[config.mk]
export PLATFORM = asap7
export DESIGN_NAME = pipe_stage
export DESIGN_NICKNAME = d
export VERILOG_FILES = /design/src/rtl/pipe_pkg.sv /design/src/rtl/pipe_skid_buf.sv /design/src/rtl/pipe_stage.sv
export SDC_FILE = /design/constraint.sdc
export NUM_CORES = 1
export LEC_CHECK = 0
export CAP_MARGIN = 20
export CORE_MARGIN = 1.5
export CORE_UTILIZATION = 57
export CORNER = BC
export CTS_CLUSTER_DIAMETER = 30
export DETAILED_ROUTE_END_ITERATION = 12
export DONT_BUFFER_PORTS = 1
export MAX_ROUTING_LAYER = M5
export PLACE_DENSITY = 0.76
export SYNTH_ARGS = -nofsm -noshare
export SYNTH_HDL_FRONTEND = slang
export SYNTH_SLANG_ARGS = --single-unit
[constraint.sdc]
# times in ps, capacitances in fF
create_clock -name clk -period 190 [get_ports clk]
set_input_delay 19 -clock clk [delete_from_list [all_inputs] [get_ports clk]]
set_output_delay 19 -clock clk [all_outputs]
set_load 1 [all_outputs]
[src/rtl/pipe_pkg.sv]
// Shared definitions for the ID/EX pipeline stage.
//   pipe_state_e  : occupancy state, encoded as {skid_valid, out_valid}
//   ID_EX_CTRL_W  : default width of the control field
//   ID_EX_DATA_W  : default width of the payload field
package pipe_pkg;

  localparam int ID_EX_CTRL_W = 10;
  localparam int ID_EX_DATA_W = 138;

  typedef enum logic [1:0] {
    EMPTY = 2'b00,
    FULL  = 2'b01,
    SKID  = 2'b11
  } pipe_state_e;

endpackage

[src/rtl/pipe_skid_buf.sv]
// One-entry skid register behind the ID/EX output register.
// Ports:
//   clk, rst      : clock, synchronous active-high reset
//   load          : capture d, entry becomes valid
//   unload        : entry moved out, becomes invalid
//   clear         : drop the entry (squash); wins over load/unload
//   d / q         : entry data in / out (W bits)
//   valid         : entry holds an instruction
module pipe_skid_buf #(
  parameter int W = 148
) (
  input  logic         clk,
  input  logic         rst,
  input  logic         load,
  input  logic         unload,
  input  logic         clear,
  input  logic [W-1:0] d,
  output logic [W-1:0] q,
  output logic         valid
);

  always_ff @(posedge clk) begin
    if (rst) begin
      valid <= 1'b0;
      q     <= '0;
    end else if (clear) begin
      valid <= 1'b0;
    end else if (load) begin
      valid <= 1'b1;
      q     <= d;
    end else if (unload) begin
      valid <= 1'b0;
    end
  end

endmodule

[src/rtl/pipe_stage.sv]
// ID/EX pipeline register with valid/ready handshake, hazard stall,
// branch flush and a saturating stall-cycle counter.
// Ports:
//   clk, rst                      : clock, synchronous active-high reset
//   in_valid/in_ready/in_ctrl/in_data : upstream (ID) side
//   stall, flush                  : hazard hold / squash requests
//   out_valid/out_ready/out_ctrl/out_data : downstream (EX) side
//   stall_cnt                     : saturating count of stalled cycles
// Build option: PIPE_STAGE_SKID_EN adds a one-entry skid register so
// in_ready no longer depends combinationally on out_ready.
//
// state | meaning
// EMPTY | no instruction held, out_ctrl forced to 0
// FULL  | output register holds a valid instruction
// SKID  | output and skid entry both valid (skid build only)
module pipe_stage
  import pipe_pkg::*;
#(
  parameter int CTRL_W = ID_EX_CTRL_W,
  parameter int DATA_W = ID_EX_DATA_W,
  parameter int CNT_W  = 16
) (
  input  logic              clk,
  input  logic              rst,
  input  logic              in_valid,
  output logic              in_ready,
  input  logic [CTRL_W-1:0] in_ctrl,
  input  logic [DATA_W-1:0] in_data,
  input  logic              stall,
  input  logic              flush,
  output logic              out_valid,
  input  logic              out_ready,
  output logic [CTRL_W-1:0] out_ctrl,
  output logic [DATA_W-1:0] out_data,
  output logic [CNT_W-1:0]  stall_cnt
);

  pipe_state_e       state_q, state_d;
  logic [CTRL_W-1:0] ctrl_d;
  logic [DATA_W-1:0] data_d;
  logic              accept, emit;

  assign out_valid = (state_q != EMPTY);
  assign accept    = in_valid && in_ready;
  assign emit      = out_valid && out_ready;

`ifdef PIPE_STAGE_SKID_EN
  logic                     skid_valid, skid_load, skid_unload, skid_clear;
  logic [CTRL_W+DATA_W-1:0] skid_q;

  pipe_skid_buf #(.W(CTRL_W + DATA_W)) u_skid (
    .clk    (clk),
    .rst    (rst),
    .load   (skid_load),
    .unload (skid_unload),
    .clear  (skid_clear),
    .d      ({in_ctrl, in_data}),
    .q      (skid_q),
    .valid  (skid_valid)
  );

  assign in_ready = !skid_valid && !stall && !flush;
`else
  assign in_ready = (!out_valid || out_ready) && !stall && !flush;
`endif

  always_comb begin
    state_d = state_q;
    ctrl_d  = out_ctrl;
    data_d  = out_data;
`ifdef PIPE_STAGE_SKID_EN
    skid_load   = 1'b0;
    skid_unload = 1'b0;
    skid_clear  = 1'b0;
`endif
    if (flush) begin
      // payload is left alone; only the control field is squashed
      state_d = EMPTY;
      ctrl_d  = '0;
`ifdef PIPE_STAGE_SKID_EN
      skid_clear = 1'b1;
`endif
    end else if (!stall) begin
      case (state_q)
        EMPTY: begin
          if (accept) begin
            state_d = FULL;
            ctrl_d  = in_ctrl;
            data_d  = in_data;
          end
        end
        FULL: begin
          if (emit && accept) begin
            ctrl_d = in_ctrl;
            data_d = in_data;
          end else if (emit) begin
            state_d = EMPTY;
            ctrl_d  = '0;
          end
`ifdef PIPE_STAGE_SKID_EN
          else if (accept) begin
            state_d   = SKID;
            skid_load = 1'b1;
          end
`endif
        end
`ifdef PIPE_STAGE_SKID_EN
        SKID: begin
          if (emit) begin
            state_d     = FULL;
            ctrl_d      = skid_q[CTRL_W+DATA_W-1 -: CTRL_W];
            data_d      = skid_q[DATA_W-1:0];
            skid_unload = 1'b1;
          end
        end
`endif
        default: begin
          state_d = EMPTY;
          ctrl_d  = '0;
        end
      endcase
    end
  end

  always_ff @(posedge clk) begin
    if (rst) begin
      state_q  <= EMPTY;
      out_ctrl <= '0;
      out_data <= '0;
    end else begin
      state_q  <= state_d;
      out_ctrl <= ctrl_d;
      out_data <= data_d;
    end
  end

  always_ff @(posedge clk) begin
    if (rst) begin
      stall_cnt <= '0;
    end else if (stall && !flush && (stall_cnt != {CNT_W{1'b1}})) begin
      stall_cnt <= stall_cnt + {{(CNT_W-1){1'b0}}, 1'b1};
    end
  end

endmodule

==> summary.md, run 1 <==
| Metric | Value |
|---|---|
| CP arrival | `between 200 and 300 ps` |
| Root Buffer | `BUFx4` |
| Core Util, Final | `a little under 80%` |
| Cell variety after synth | `32` |
| Final wirelength | `around 3200 µm` |
| Antenna Cells | `0` |
| TritonCTS buffer count | `17` |
| RSZ-0062 raised after global routing | `true` |
| Reg-to-Reg End | `out_data[25]` |
| Reg2reg start | `state_q[0]` |
| Hpwl dp | `1799 µm` |
| Worst Tran Pin Value | `between 300 and 400 ps` |
| Most frequent cells in the layout | `BUFx2, INVx1, DFFHQNx1, AO21x1, OA211x2` |
| Worst min path class | `in -> reg` |
| Final setup viols | `54` |
| Netlist Area Pre-Place | `99.60 µm²` |
| Hold path startpoint | `in_data[93]` |
| Max Fclk | `4.992 GHz` |
| Dpl cells | `825` |
| CTS Sinks | `165` |
| Ratio of cells with drive above 1 in the final layout | `53.93%` |
| Simple-gate area share of the yosys netlist | `5.900%` |
| Minimum clock period | `200.3 ps` |
| Final antenna-violating net count | `0` |
| Rel. slew slack | `-6.986%` |
| Initial DRC count | `289` |
| Status | `finished with violations` |
| Peak supply drop | `between 10 and 15 mV` |
| Worst r2r path cells | `5` |
| Max-slew violations | `47` |
| Post-synthesis xor/xnor area fraction | `1.361%` |
| Post-synthesis register bit count | `165` |
| H-tree depth | `4` |
| Area fraction in compound gates after synthesis | `31.05%` |
| Fill cell count | `570` |
| Worst path required time | `247 ps` |
| Crit path max fanout | `55` |
| Crit path from | `state_q[0]` |
| Full die area | `263.0 µm²` |
| Layout area overhead | `33.51%` |
| Final net count | `1285` |
| Vias in the first global route | `7321` |
| Final Hold Viols | `81` |
| Max-cap viol count | `0` |
| Post-route insts no fill | `1240` |
| Row count | `48` |
| Post-synthesis cell count | `771` |
| DIE WIDTH | `16.22 µm` |
| Hold path cells | `2` |
| Clock latency on the worst-skew pair | `approximately 63 ps` |
| DRC violations left | `0` |
| Largest family of logic cells by synthesized area | `compound AO/OA/AOI/OAI gates` |
| Failing checks | `hold timing, slew limit, setup timing` |
| Adder-Cell Fraction of Synth Area | `0%` |
| R2R Setup Slk | `-10 ps` |
| Total GRT Usage | `between 10% and 20%` |
| Final setup margin | `-10.33 ps` |
| Die Height | `16.22 µm` |
| Clock skew | `3.961 ps` |
| Largest net degree at the start of global routing | `roughly 140` |
| Sequential area share after synthesis | `48.31%` |
| Via count | `9057` |
| Starting Density | `between 50% and 60%` |
| Cell leakage power | `84.74 nW` |
| RD Place Congestion | `0.6507` |
| Final Power | `3.118 mW` |
| # port buffers | `0` |
| Most common cell after layout, fill and taps aside | `BUFx2` |
| DR WL/cell | `2.552 µm` |
| CTS tree | `built` |
| Syn_area_per_cell | `roughly 0.13 µm²` |
| Power Dens Cells | `23450 mW/mm²` |
| WHS Endpoint | `out_data[93]` |
| Crit Path Class | `reg -> reg` |
| Synth Net Count | `925` |
| Startpoint Class | `flip-flop` |
| First-pass GRT wire length | `3939 µm` |
| Gr ovfl total | `0` |
| Hold WS | `-23.29 ps` |
| Setup crit end kind | `flip-flop` |
| Post-Route Setup TNS | `-190.1 ps` |
| Vias/cell | `7.304` |
| Final period util | `105.4%` |
| YS warnings | `1` |
| CTS Buffer Depth | `2` |
| First-pass DRT Iterations | `4` |
| Clock transition at path regs | `13 ps` |
| IO Pins | `320` |
| Core area | `170.8 µm²` |
==> synthesized netlist by cell type, drive strengths merged <==
cell      n  area share, %
NOR2      6           0.53
OAI21     1           0.12
OA21      1           0.10
AOI21     2           0.23
AND3      7           0.69
AO21    143             13
AND5      1           0.12
OR5       2           0.23
OA211   139             16
AOI211    1           0.18
DFFHQN  165             48
INV     179            7.9
AND2     20            2.0
OR4       5           0.51
NAND3     1           0.16
BUF      66            5.5
NAND2     2           0.29
AND4      1           0.12
OR2       3           0.29
OAI22    10            1.5
XNOR2     8            1.4
OR3       3           0.26
AO32      1           0.12
NOR3      4           0.64
==> critical path, cell delays in order, from the launching register on <==
cell and delay (ps):
DFFHQNx1 42, OA211x2 36, BUFx10 26, AO21x1 27, OA211x2 28, BUFx2 14
==> layout make-up <==
type / count / area (µm²) / share of cell area [%]
inverters: 179 / 7.873 / 5.921
multi-input cells: 361 / 38.16 / 28.70
clock buffers: 24 / 4.651 / 3.498
well taps: 96 / 2.799 / 2.105
flip-flops and latches: 165 / 48.13 / 36.20
repair buffers: 407 / 30.65 / 23.05
clock inverters: 8 / 0.7144 / 0.5373
==> logic make-up after synthesis <==
group,Yosys count
AO/OA/AOI/OAI,298
XOR/XNOR,8
buffers and inverters,245
flip-flops,165
AND/OR/NAND/NOR,55
==> sequential cells by signal, summed over array words and instances, names as in the netlist <==
name and flops:
out_ctrl 10, state_q 1, stall_cnt 16, out_data 138
==> per-layer routing <==
layer | wire (µm) | global-route usage [%] | up-vias
M1 | - | - | 3277
M2 | 907 | 22.56 | 4584
M3 | 1495 | 22.07 | 966
M4 | 508 | 7.262 | 230
M5 | 252 | 6.050 | 0
M6 | 0 | - | 0
M7 | 0 | - | -
==> power breakdown <==
part           switching, mW  internal, mW
logic                  0.202         0.273
clock network          0.531         0.701
registers             0.0205          1.39
total                  0.754          2.36
==> worst max path at each step <==
stage                         endpoint
after floorplan           stall_cnt[2]
after global routing      out_data[24]
after detailed placement  stall_cnt[0]
final                     out_data[25]
after global placement    stall_cnt[0]
after CTS                     in_ready
==> repair_timing <==
action	4_1_cts	5_1_grt
pin swaps	0	2
hold buffers	172	208
endpoints found under the hold margin	159	149
setup buffers	0	3
resized for setup	1	3
endpoints found under the setup margin	1	27
==> through the flow <==
| step | area, µm² | hold slack, ps | worst slack [ps] |
|---|---|---|---|
| 6_report | 133.0 | -23.29 | -10.33 |
| 5_1_grt | 133.0 | -25.69 | -8.846 |
| 4_1_cts | 117.4 | -35.39 | 1.288 |
| 3_5_place_dp | 99.46 | 15.05 | 4.305 |
| 3_3_place_gp | 99.46 | 15.14 | 6.329 |
| 2_1_floorplan | 99.61 | 14.81 | 0.2277 |
(Power assumes the default switching activity.)
==> run 2, diff against run 1 <==
--- a/config.mk
+++ b/config.mk
@@ -6,13 +6,12 @@
 export NUM_CORES = 1
 export LEC_CHECK = 0
 export CAP_MARGIN = 20
-export CORE_MARGIN = 1.5
+export CORE_MARGIN = 3
 export CORE_UTILIZATION = 57
 export CORNER = BC
 export CTS_CLUSTER_DIAMETER = 30
 export DETAILED_ROUTE_END_ITERATION = 12
 export DONT_BUFFER_PORTS = 1
-export MAX_ROUTING_LAYER = M5
 export PLACE_DENSITY = 0.76
 export SYNTH_ARGS = -nofsm -noshare
 export SYNTH_HDL_FRONTEND = slang
==> summary.md, run 2 (synthesized netlist as in run 1, its figures left out) <==
| Metric | Value |
|---|---|
| Most frequent CP cell | `OA211x2 (unchanged)` |
| Slowest stage delay, CP | `40 ps (was 42 ps)` |
| Layout area overhead | `37.27% (was 33.51%)` |
| Vias in the first global route | `7387 (was 7321)` |
| Peak supply drop | `9.780 mV (was 10.36 mV)` |
| Full die area | `369.3 µm² (was 263.0 µm²)` |
| Most frequent cells in the layout | `BUFx2, INVx1, DFFHQNx1, AO21x1, OA211x2 (unchanged)` |
| Final net count | `1308 (was 1285)` |
| Dpl cells | `835 (was 825)` |
| Most common cell after layout, fill and taps aside | `BUFx2 (unchanged)` |
| Final wirelength | `3797 µm (was 3164 µm)` |
| Crit Path Class | `reg -> reg (unchanged)` |
| Final antenna-violating net count | `0 (unchanged)` |
| Root Buffer | `BUFx4 (unchanged)` |
| Ratio of cells with drive above 1 in the final layout | `54.93% (was 53.93%)` |
| Worst path required time | `246 ps (was 247 ps)` |
| Startpoint Class | `flip-flop (unchanged)` |
| Final setup viols | `34 (was 54)` |
| RD Place Congestion | `0.5458 (was 0.6507)` |
| Max-slew violations | `0 (was 47)` |
| Gr ovfl total | `0 (unchanged)` |
| Max Fclk | `5.024 GHz (was 4.992 GHz)` |
| CP arrival | `255 ps (was 258 ps)` |
| Antenna Cells | `0 (unchanged)` |
| Grt M2 use | `15.68% (was 22.56%)` |
| Final Power | `3.231 mW (was 3.118 mW)` |
| Initial DRC count | `281 (was 289)` |
| Final period util | `104.8% (was 105.4%)` |
| Crit path max fanout | `38 (was 55)` |
| Critical path buffer and inverter count | `3 (was 2)` |
| Worst path cell trace | `OA211x2 > BUFx6f > BUFx24 > AO21x1 > OA211x2 > BUFx2 (was OA211x2 > BUFx10 > AO21x1 > OA211x2 > BUFx2)` |
| DIE WIDTH | `19.22 µm (was 16.22 µm)` |
| Post-Route Setup TNS | `-119.4 ps (was -190.1 ps)` |
| Clock latency on the worst-skew pair | `63 ps (about the same)` |
| Delay-heaviest family, CP | `compound AO/OA/AOI/OAI gates (unchanged)` |
| Largest reg by FF count | `out_data (unchanged)` |
| Final setup margin | `-9.054 ps (was -10.33 ps)` |
| M3 Use GR | `17.12% (was 22.07%)` |
| CTS Buffer Depth | `2 (unchanged)` |
| Status | `finished with violations (unchanged)` |
| Clock transition at path regs | `14 ps (was 13 ps)` |
| Final Hold Viols | `82 (was 81)` |
| Row count | `48 (unchanged)` |
| Via count | `9428 (was 9057)` |
| CTS Sinks | `165 (unchanged)` |
| # port buffers | `0 (unchanged)` |
| Setup crit end kind | `flip-flop (unchanged)` |
| CTS tree | `built (unchanged)` |
| DRC violations left | `0 (unchanged)` |
| Power Dens Cells | `23630 mW/mm² (was 23450 mW/mm²)` |
| Hpwl dp | `2310 µm (was 1799 µm)` |
| Post-route insts no fill | `1263 (was 1240)` |
| Max FFs per register | `138 (unchanged)` |
| Core area | `170.8 µm² (unchanged)` |
| Cell leakage power | `89.37 nW (was 84.74 nW)` |
| H-tree depth | `4 (unchanged)` |
| RSZ-0062 raised after global routing | `true (unchanged)` |
| First-pass DRT Iterations | `4 (unchanged)` |
| Top flop regs | `out_data: 138 flops, stall_cnt: 16 flops, out_ctrl: 10 flops (unchanged)` |
| Vias/cell | `7.465 (was 7.304)` |
| Worst Tran Pin Value | `299.1 ps (was 342.4 ps)` |
| DR WL/cell | `3.006 µm (was 2.552 µm)` |
| Clock skew | `4.582 ps (was 3.961 ps)` |
| TritonCTS buffer count | `17 (unchanged)` |
| Die Height | `19.22 µm (was 16.22 µm)` |
| Starting Density | `58.32% (unchanged)` |
| IO Pins | `320 (unchanged)` |
| Rel. slew slack | `6.546% (was -6.986%)` |
| Worst min path class | `in -> reg (unchanged)` |
| Total GRT Usage | `9.853% (was 15.25%)` |
| Largest net degree at the start of global routing | `141 (unchanged)` |
| Worst path slowest cell | `DFFHQNx1 (unchanged)` |
| Minimum clock period | `199.1 ps (was 200.3 ps)` |
| DP Worst Slack | `4.652 ps (was 4.305 ps)` |
| Hold WS | `-23.30 ps (was -23.29 ps)` |
| Max-cap viol count | `0 (unchanged)` |
| Global route hottest layer | `M3 (was M2)` |
| Failing checks | `hold timing, setup timing (was hold timing, slew limit, setup timing)` |
| Grt M4 use | `10.80% (was 7.262%)` |
| First-pass GRT wire length | `4436 µm (was 3939 µm)` |
==> run 2: worst reg2reg max path, delay by kind of cell (launching register included) <==
family,cells,stage delay [ps]
buffers and inverters,3,52
AO/OA/AOI/OAI,3,102
flip-flops,1,40
==> run 2: what timing repair did <==
item	CTS	global route
hold buffers	175	212
endpoints found under the hold margin	165	149
cloned	0	1
setup buffers	2	6
pin swaps	1	7
resized for setup	0	8
setup endpoints to repair	1	65
==> run 2: layout make-up <==
| class | instances | area (µm²) |
|---|---|---|
| fillers | 544 | 34.04 |
| inverters | 179 | 7.873 |
| clock inverters | 7 | 0.8311 |
| flip-flops and latches | 165 | 48.13 |
| repair buffers | 430 | 33.59 |
| well taps | 96 | 2.799 |
| clock buffers | 25 | 5.161 |
| multi-input cells | 361 | 38.33 |
==> run 2: metal layers <==
metal | part of all wire, % | wire length (µm)
M7 | 0.026 | 1
M6 | 0 | 0
M5 | 7.7 | 293
M4 | 21 | 795
M3 | 46 | 1736
M2 | 26 | 971
==> run 2: per-stage QoR <==
stage          cell area (µm²)  utilization [%]  hold slack (ps)
4_1_cts                  120.0            70.25           -35.74
5_1_grt                  136.7            80.06           -26.73
3_3_place_gp             101.0            59.17            15.76
2_1_floorplan            99.61                -            14.81
6_report                 136.7            80.06           -23.30
3_5_place_dp             101.0            59.17            15.85
==> run 2: path summary, 6_finish.rpt <==
path / start / end / slack (ps) / depth (start not counted)
hold reg to reg: stall_cnt[4] / stall_cnt[4] / 55 / 2
hold / removal: in_data[85] / out_data[85] / -23 / 2
setup reg to reg: state_q[0] / out_data[24] / -9 / 6
setup / recovery: state_q[0] / out_data[24] / -9 / 6
==> run 2: report_power, final <==
group | internal [mW] | switching (mW) | total [mW] | leakage (nW)
clock | 0.785 | 0.535 | 1.32 | 5.40
combinational | 0.286 | 0.215 | 0.501 | 56.9
sequential | 1.39 | 0.0206 | 1.41 | 27.0
total | 2.46 | 0.770 | 3.23 | 89.4
==> run 3, diff against run 2 <==
--- a/config.mk
+++ b/config.mk
@@ -7,12 +7,12 @@
 export LEC_CHECK = 0
 export CAP_MARGIN = 20
 export CORE_MARGIN = 3
-export CORE_UTILIZATION = 57
+export CORE_UTILIZATION = 63
 export CORNER = BC
 export CTS_CLUSTER_DIAMETER = 30
 export DETAILED_ROUTE_END_ITERATION = 12
 export DONT_BUFFER_PORTS = 1
-export PLACE_DENSITY = 0.76
+export PLACE_DENSITY = 0.79
 export SYNTH_ARGS = -nofsm -noshare
 export SYNTH_HDL_FRONTEND = slang
 export SYNTH_SLANG_ARGS = --single-unit
==> constraint.sdc (replaced) <==
# times in ps, capacitances in fF
create_clock -name clk -period 215 [get_ports clk]
set_input_delay 21.5 -clock clk [delete_from_list [all_inputs] [get_ports clk]]
set_output_delay 21.5 -clock clk [all_outputs]
set_load 1 [all_outputs]
==> summary.md, run 3 (synthesized netlist as in run 1, its figures left out) <==
| Metric | Value |
|---|---|
| Die Height | `18.57 µm (was 19.22 µm)` |
| Post-Route Setup TNS | `-73.62 ps (was -119.4 ps)` |
| Vias/cell | `7.640 (was 7.465)` |
| Max Fclk | `4.508 GHz (was 5.024 GHz)` |
| DR WL/cell | `3.084 µm (was 3.006 µm)` |
| Dpl cells | `806 (was 835)` |
| Final antenna-violating net count | `0 (unchanged)` |
| Ratio of cells with drive above 1 in the final layout | `52.82% (was 54.93%)` |
| Antenna Cells | `0 (unchanged)` |
| Total GRT Usage | `10.26% (was 9.853%)` |
| Final setup margin | `-6.807 ps (was -9.054 ps)` |
| Root Buffer | `BUFx4 (unchanged)` |
| Failing checks | `hold timing, setup timing (unchanged)` |
| Reg-to-Reg End | `out_data[34] (was out_data[24])` |
| Psw | `0.6449 mW (was 0.7699 mW)` |
| Core area | `152.2 µm² (was 170.8 µm²)` |
| Hold WS | `-7.368 ps (was -23.30 ps)` |
| Combinational power share | `15.0% (was 15.5%)` |
| # port buffers | `0 (unchanged)` |
| Wire length on M3 | `1706 µm (was 1736 µm)` |
| Postcts setup bufs | `0 (was 2)` |
| Crit path max fanout | `77 (was 38)` |
| DRT M2 WL | `876 µm (was 971 µm)` |
| First-pass DRT Iterations | `4 (unchanged)` |
| CP arrival | `278 ps (was 255 ps)` |
| CTS Buffer Depth | `2 (unchanged)` |
| Status | `finished with violations (unchanged)` |
| Core Util, Final | `86.02% (was 80.06%)` |
| H-tree depth | `4 (unchanged)` |
| RD Place Congestion | `0.5687 (was 0.5458)` |
| Starting Density | `65.43% (was 58.32%)` |
| CTS tree | `built (unchanged)` |
| DIE WIDTH | `18.57 µm (was 19.22 µm)` |
| Final period util | `103.2% (was 104.8%)` |
| Largest reg by FF count | `out_data (unchanged)` |
| Peak supply drop | `8.939 mV (was 9.780 mV)` |
| DRC violations left | `0 (unchanged)` |
| Final Hold Viols | `84 (was 82)` |
| Crit path from | `state_q[0] (unchanged)` |
| Setup crit end kind | `flip-flop (unchanged)` |
| R2R Setup Slk | `-7 ps (was -9 ps)` |
| Clock latency on the worst-skew pair | `63 ps (about the same)` |
| Post-route insts no fill | `1209 (was 1263)` |
| Minimum clock period | `221.8 ps (was 199.1 ps)` |
| Hold path cells | `3 (was 2)` |
| Fill cell count | `438 (was 544)` |
| Worst Tran Pin Value | `150.6 ps (was 299.1 ps)` |
| Post-CTS resize count | `0 (unchanged)` |
| Crit Path Class | `reg -> reg (unchanged)` |
| Worst r2r path cells | `5 (was 6)` |
| Final net count | `1260 (was 1308)` |
| Sequential power share | `45.0% (was 43.7%)` |
| Cell leakage power | `83.44 nW (was 89.37 nW)` |
| P_int | `2.127 mW (was 2.461 mW)` |
| IO Pins | `320 (unchanged)` |
| Clock skew | `4.664 ps (was 4.582 ps)` |
| DP Worst Slack | `4.804 ps (was 4.652 ps)` |
| Multi-input gate area | `38.16 µm² (was 38.33 µm²)` |
| Most common cell after layout, fill and taps aside | `BUFx2 (unchanged)` |
| Vias in the first global route | `7199 (was 7387)` |
| Startpoint Class | `flip-flop (unchanged)` |
| Final setup viols | `29 (was 34)` |
| Clock transition at path regs | `14 ps (about the same)` |
| Layout area overhead | `31.46% (was 37.27%)` |
| Via count | `9237 (was 9428)` |
| Hold path startpoint | `in_data[119] (was in_data[85])` |
| Reg2reg start | `state_q[0] (unchanged)` |
| Final wirelength | `3728 µm (was 3797 µm)` |
| Worst path required time | `271 ps (was 246 ps)` |
| Most frequent cells in the layout | `BUFx2, INVx1, DFFHQNx1, AO21x1, OA211x2 (unchanged)` |
| Top flop regs | `out_data: 138 flops, stall_cnt: 16 flops, out_ctrl: 10 flops (unchanged)` |
| CTS Sinks | `165 (unchanged)` |
| Max-slew violations | `0 (unchanged)` |
| Gr ovfl total | `0 (unchanged)` |
| M4 WL post-DR | `753 µm (was 795 µm)` |
| Clock power frac | `40.0% (was 40.8%)` |
| TritonCTS buffer count | `17 (unchanged)` |
| Worst min path class | `in -> reg (unchanged)` |
| Rel. slew slack | `52.94% (was 6.546%)` |
| Hpwl dp | `2198 µm (was 2310 µm)` |
| WHS Endpoint | `out_data[119] (was out_data[85])` |
| Full die area | `345.0 µm² (was 369.3 µm²)` |
| Initial DRC count | `395 (was 281)` |
| Sw frac | `23.26% (was 23.83%)` |
| Largest net degree at the start of global routing | `141 (unchanged)` |
| Power Dens Cells | `21170 mW/mm² (was 23630 mW/mm²)` |
| First-pass GRT wire length | `4328 µm (was 4436 µm)` |
| Max-cap viol count | `0 (unchanged)` |
| Row count | `45 (was 48)` |
| Max FFs per register | `138 (unchanged)` |
| FF/Latch Area | `48.11 µm² (was 48.13 µm²)` |
## run 3: changes by cell type in the layout (fill, tap and decap cells not counted), moves of 3 or more
cell	previous run	this run
BUFx4f	1	4
BUFx3	25	5
BUFx2	389	374
BUFx6f	15	5
## run 3: through the flow
step	hold slack, ps	instance area [µm²]	total power, mW
detailed placement	18.42	98.37	1.531
floorplan	17.31	99.60	1.531
global route	-10.54	130.9	2.816
finish	-7.368	130.9	2.772
CTS	-32.43	116.2	2.668
global placement	18.13	98.37	1.527
## run 3: per-layer routing
layer	vias to the layer above	track usage, %	share of wire [%]
M2	4657	17.38	23
M5	2	7.642	10
M3	1103	17.53	46
M6	0	0	0.054
M1	3227	-	-
M7	-	0	0
M4	248	8.843	20
## run 3: cell type report
cell class	instances	area share [%]
Inverter	179	6.013
Timing Repair Buffer	382	21.88
Tap cell	90	2.004
Clock buffer	28	3.964
Multi-Input combinational cell	361	29.14
Clock inverter	4	0.2450
Sequential cell	165	36.75
## run 3: worst max path at each step
stage | depth (start not counted) | endpoint | slack, ps
after floorplan | 6 | stall_cnt[2] | 24
after global placement | 5 | stall_cnt[2] | 8
after detailed placement | 5 | stall_cnt[2] | 5
after CTS | 5 | stall_cnt[3] | 6
after global routing | 5 | out_data[34] | -10
final | 5 | out_data[34] | -7
## run 3: power by group through the flow
stage	Combinational (mW)	Sequential (mW)	Clock [mW]
2_1_floorplan	0.252	1.28	0
3_3_place_gp	0.247	1.28	0
3_5_place_dp	0.250	1.28	0
4_1_cts	0.320	1.25	1.10
5_1_grt	0.430	1.25	1.14
6_report	0.417	1.25	1.11
## run 3: critical path: stages, from the launching register on
cell	delay, ps
DFFHQNx1	43
OA211x2	37
BUFx24	27
AO21x1	33
OA211x2	27
BUFx2	15
## run 3: repair_timing
item | 4_1_cts | 5_1_grt
setup endpoints to repair | 0 | 1
endpoints found under the hold margin | 156 | 149
hold buffers | 169 | 202
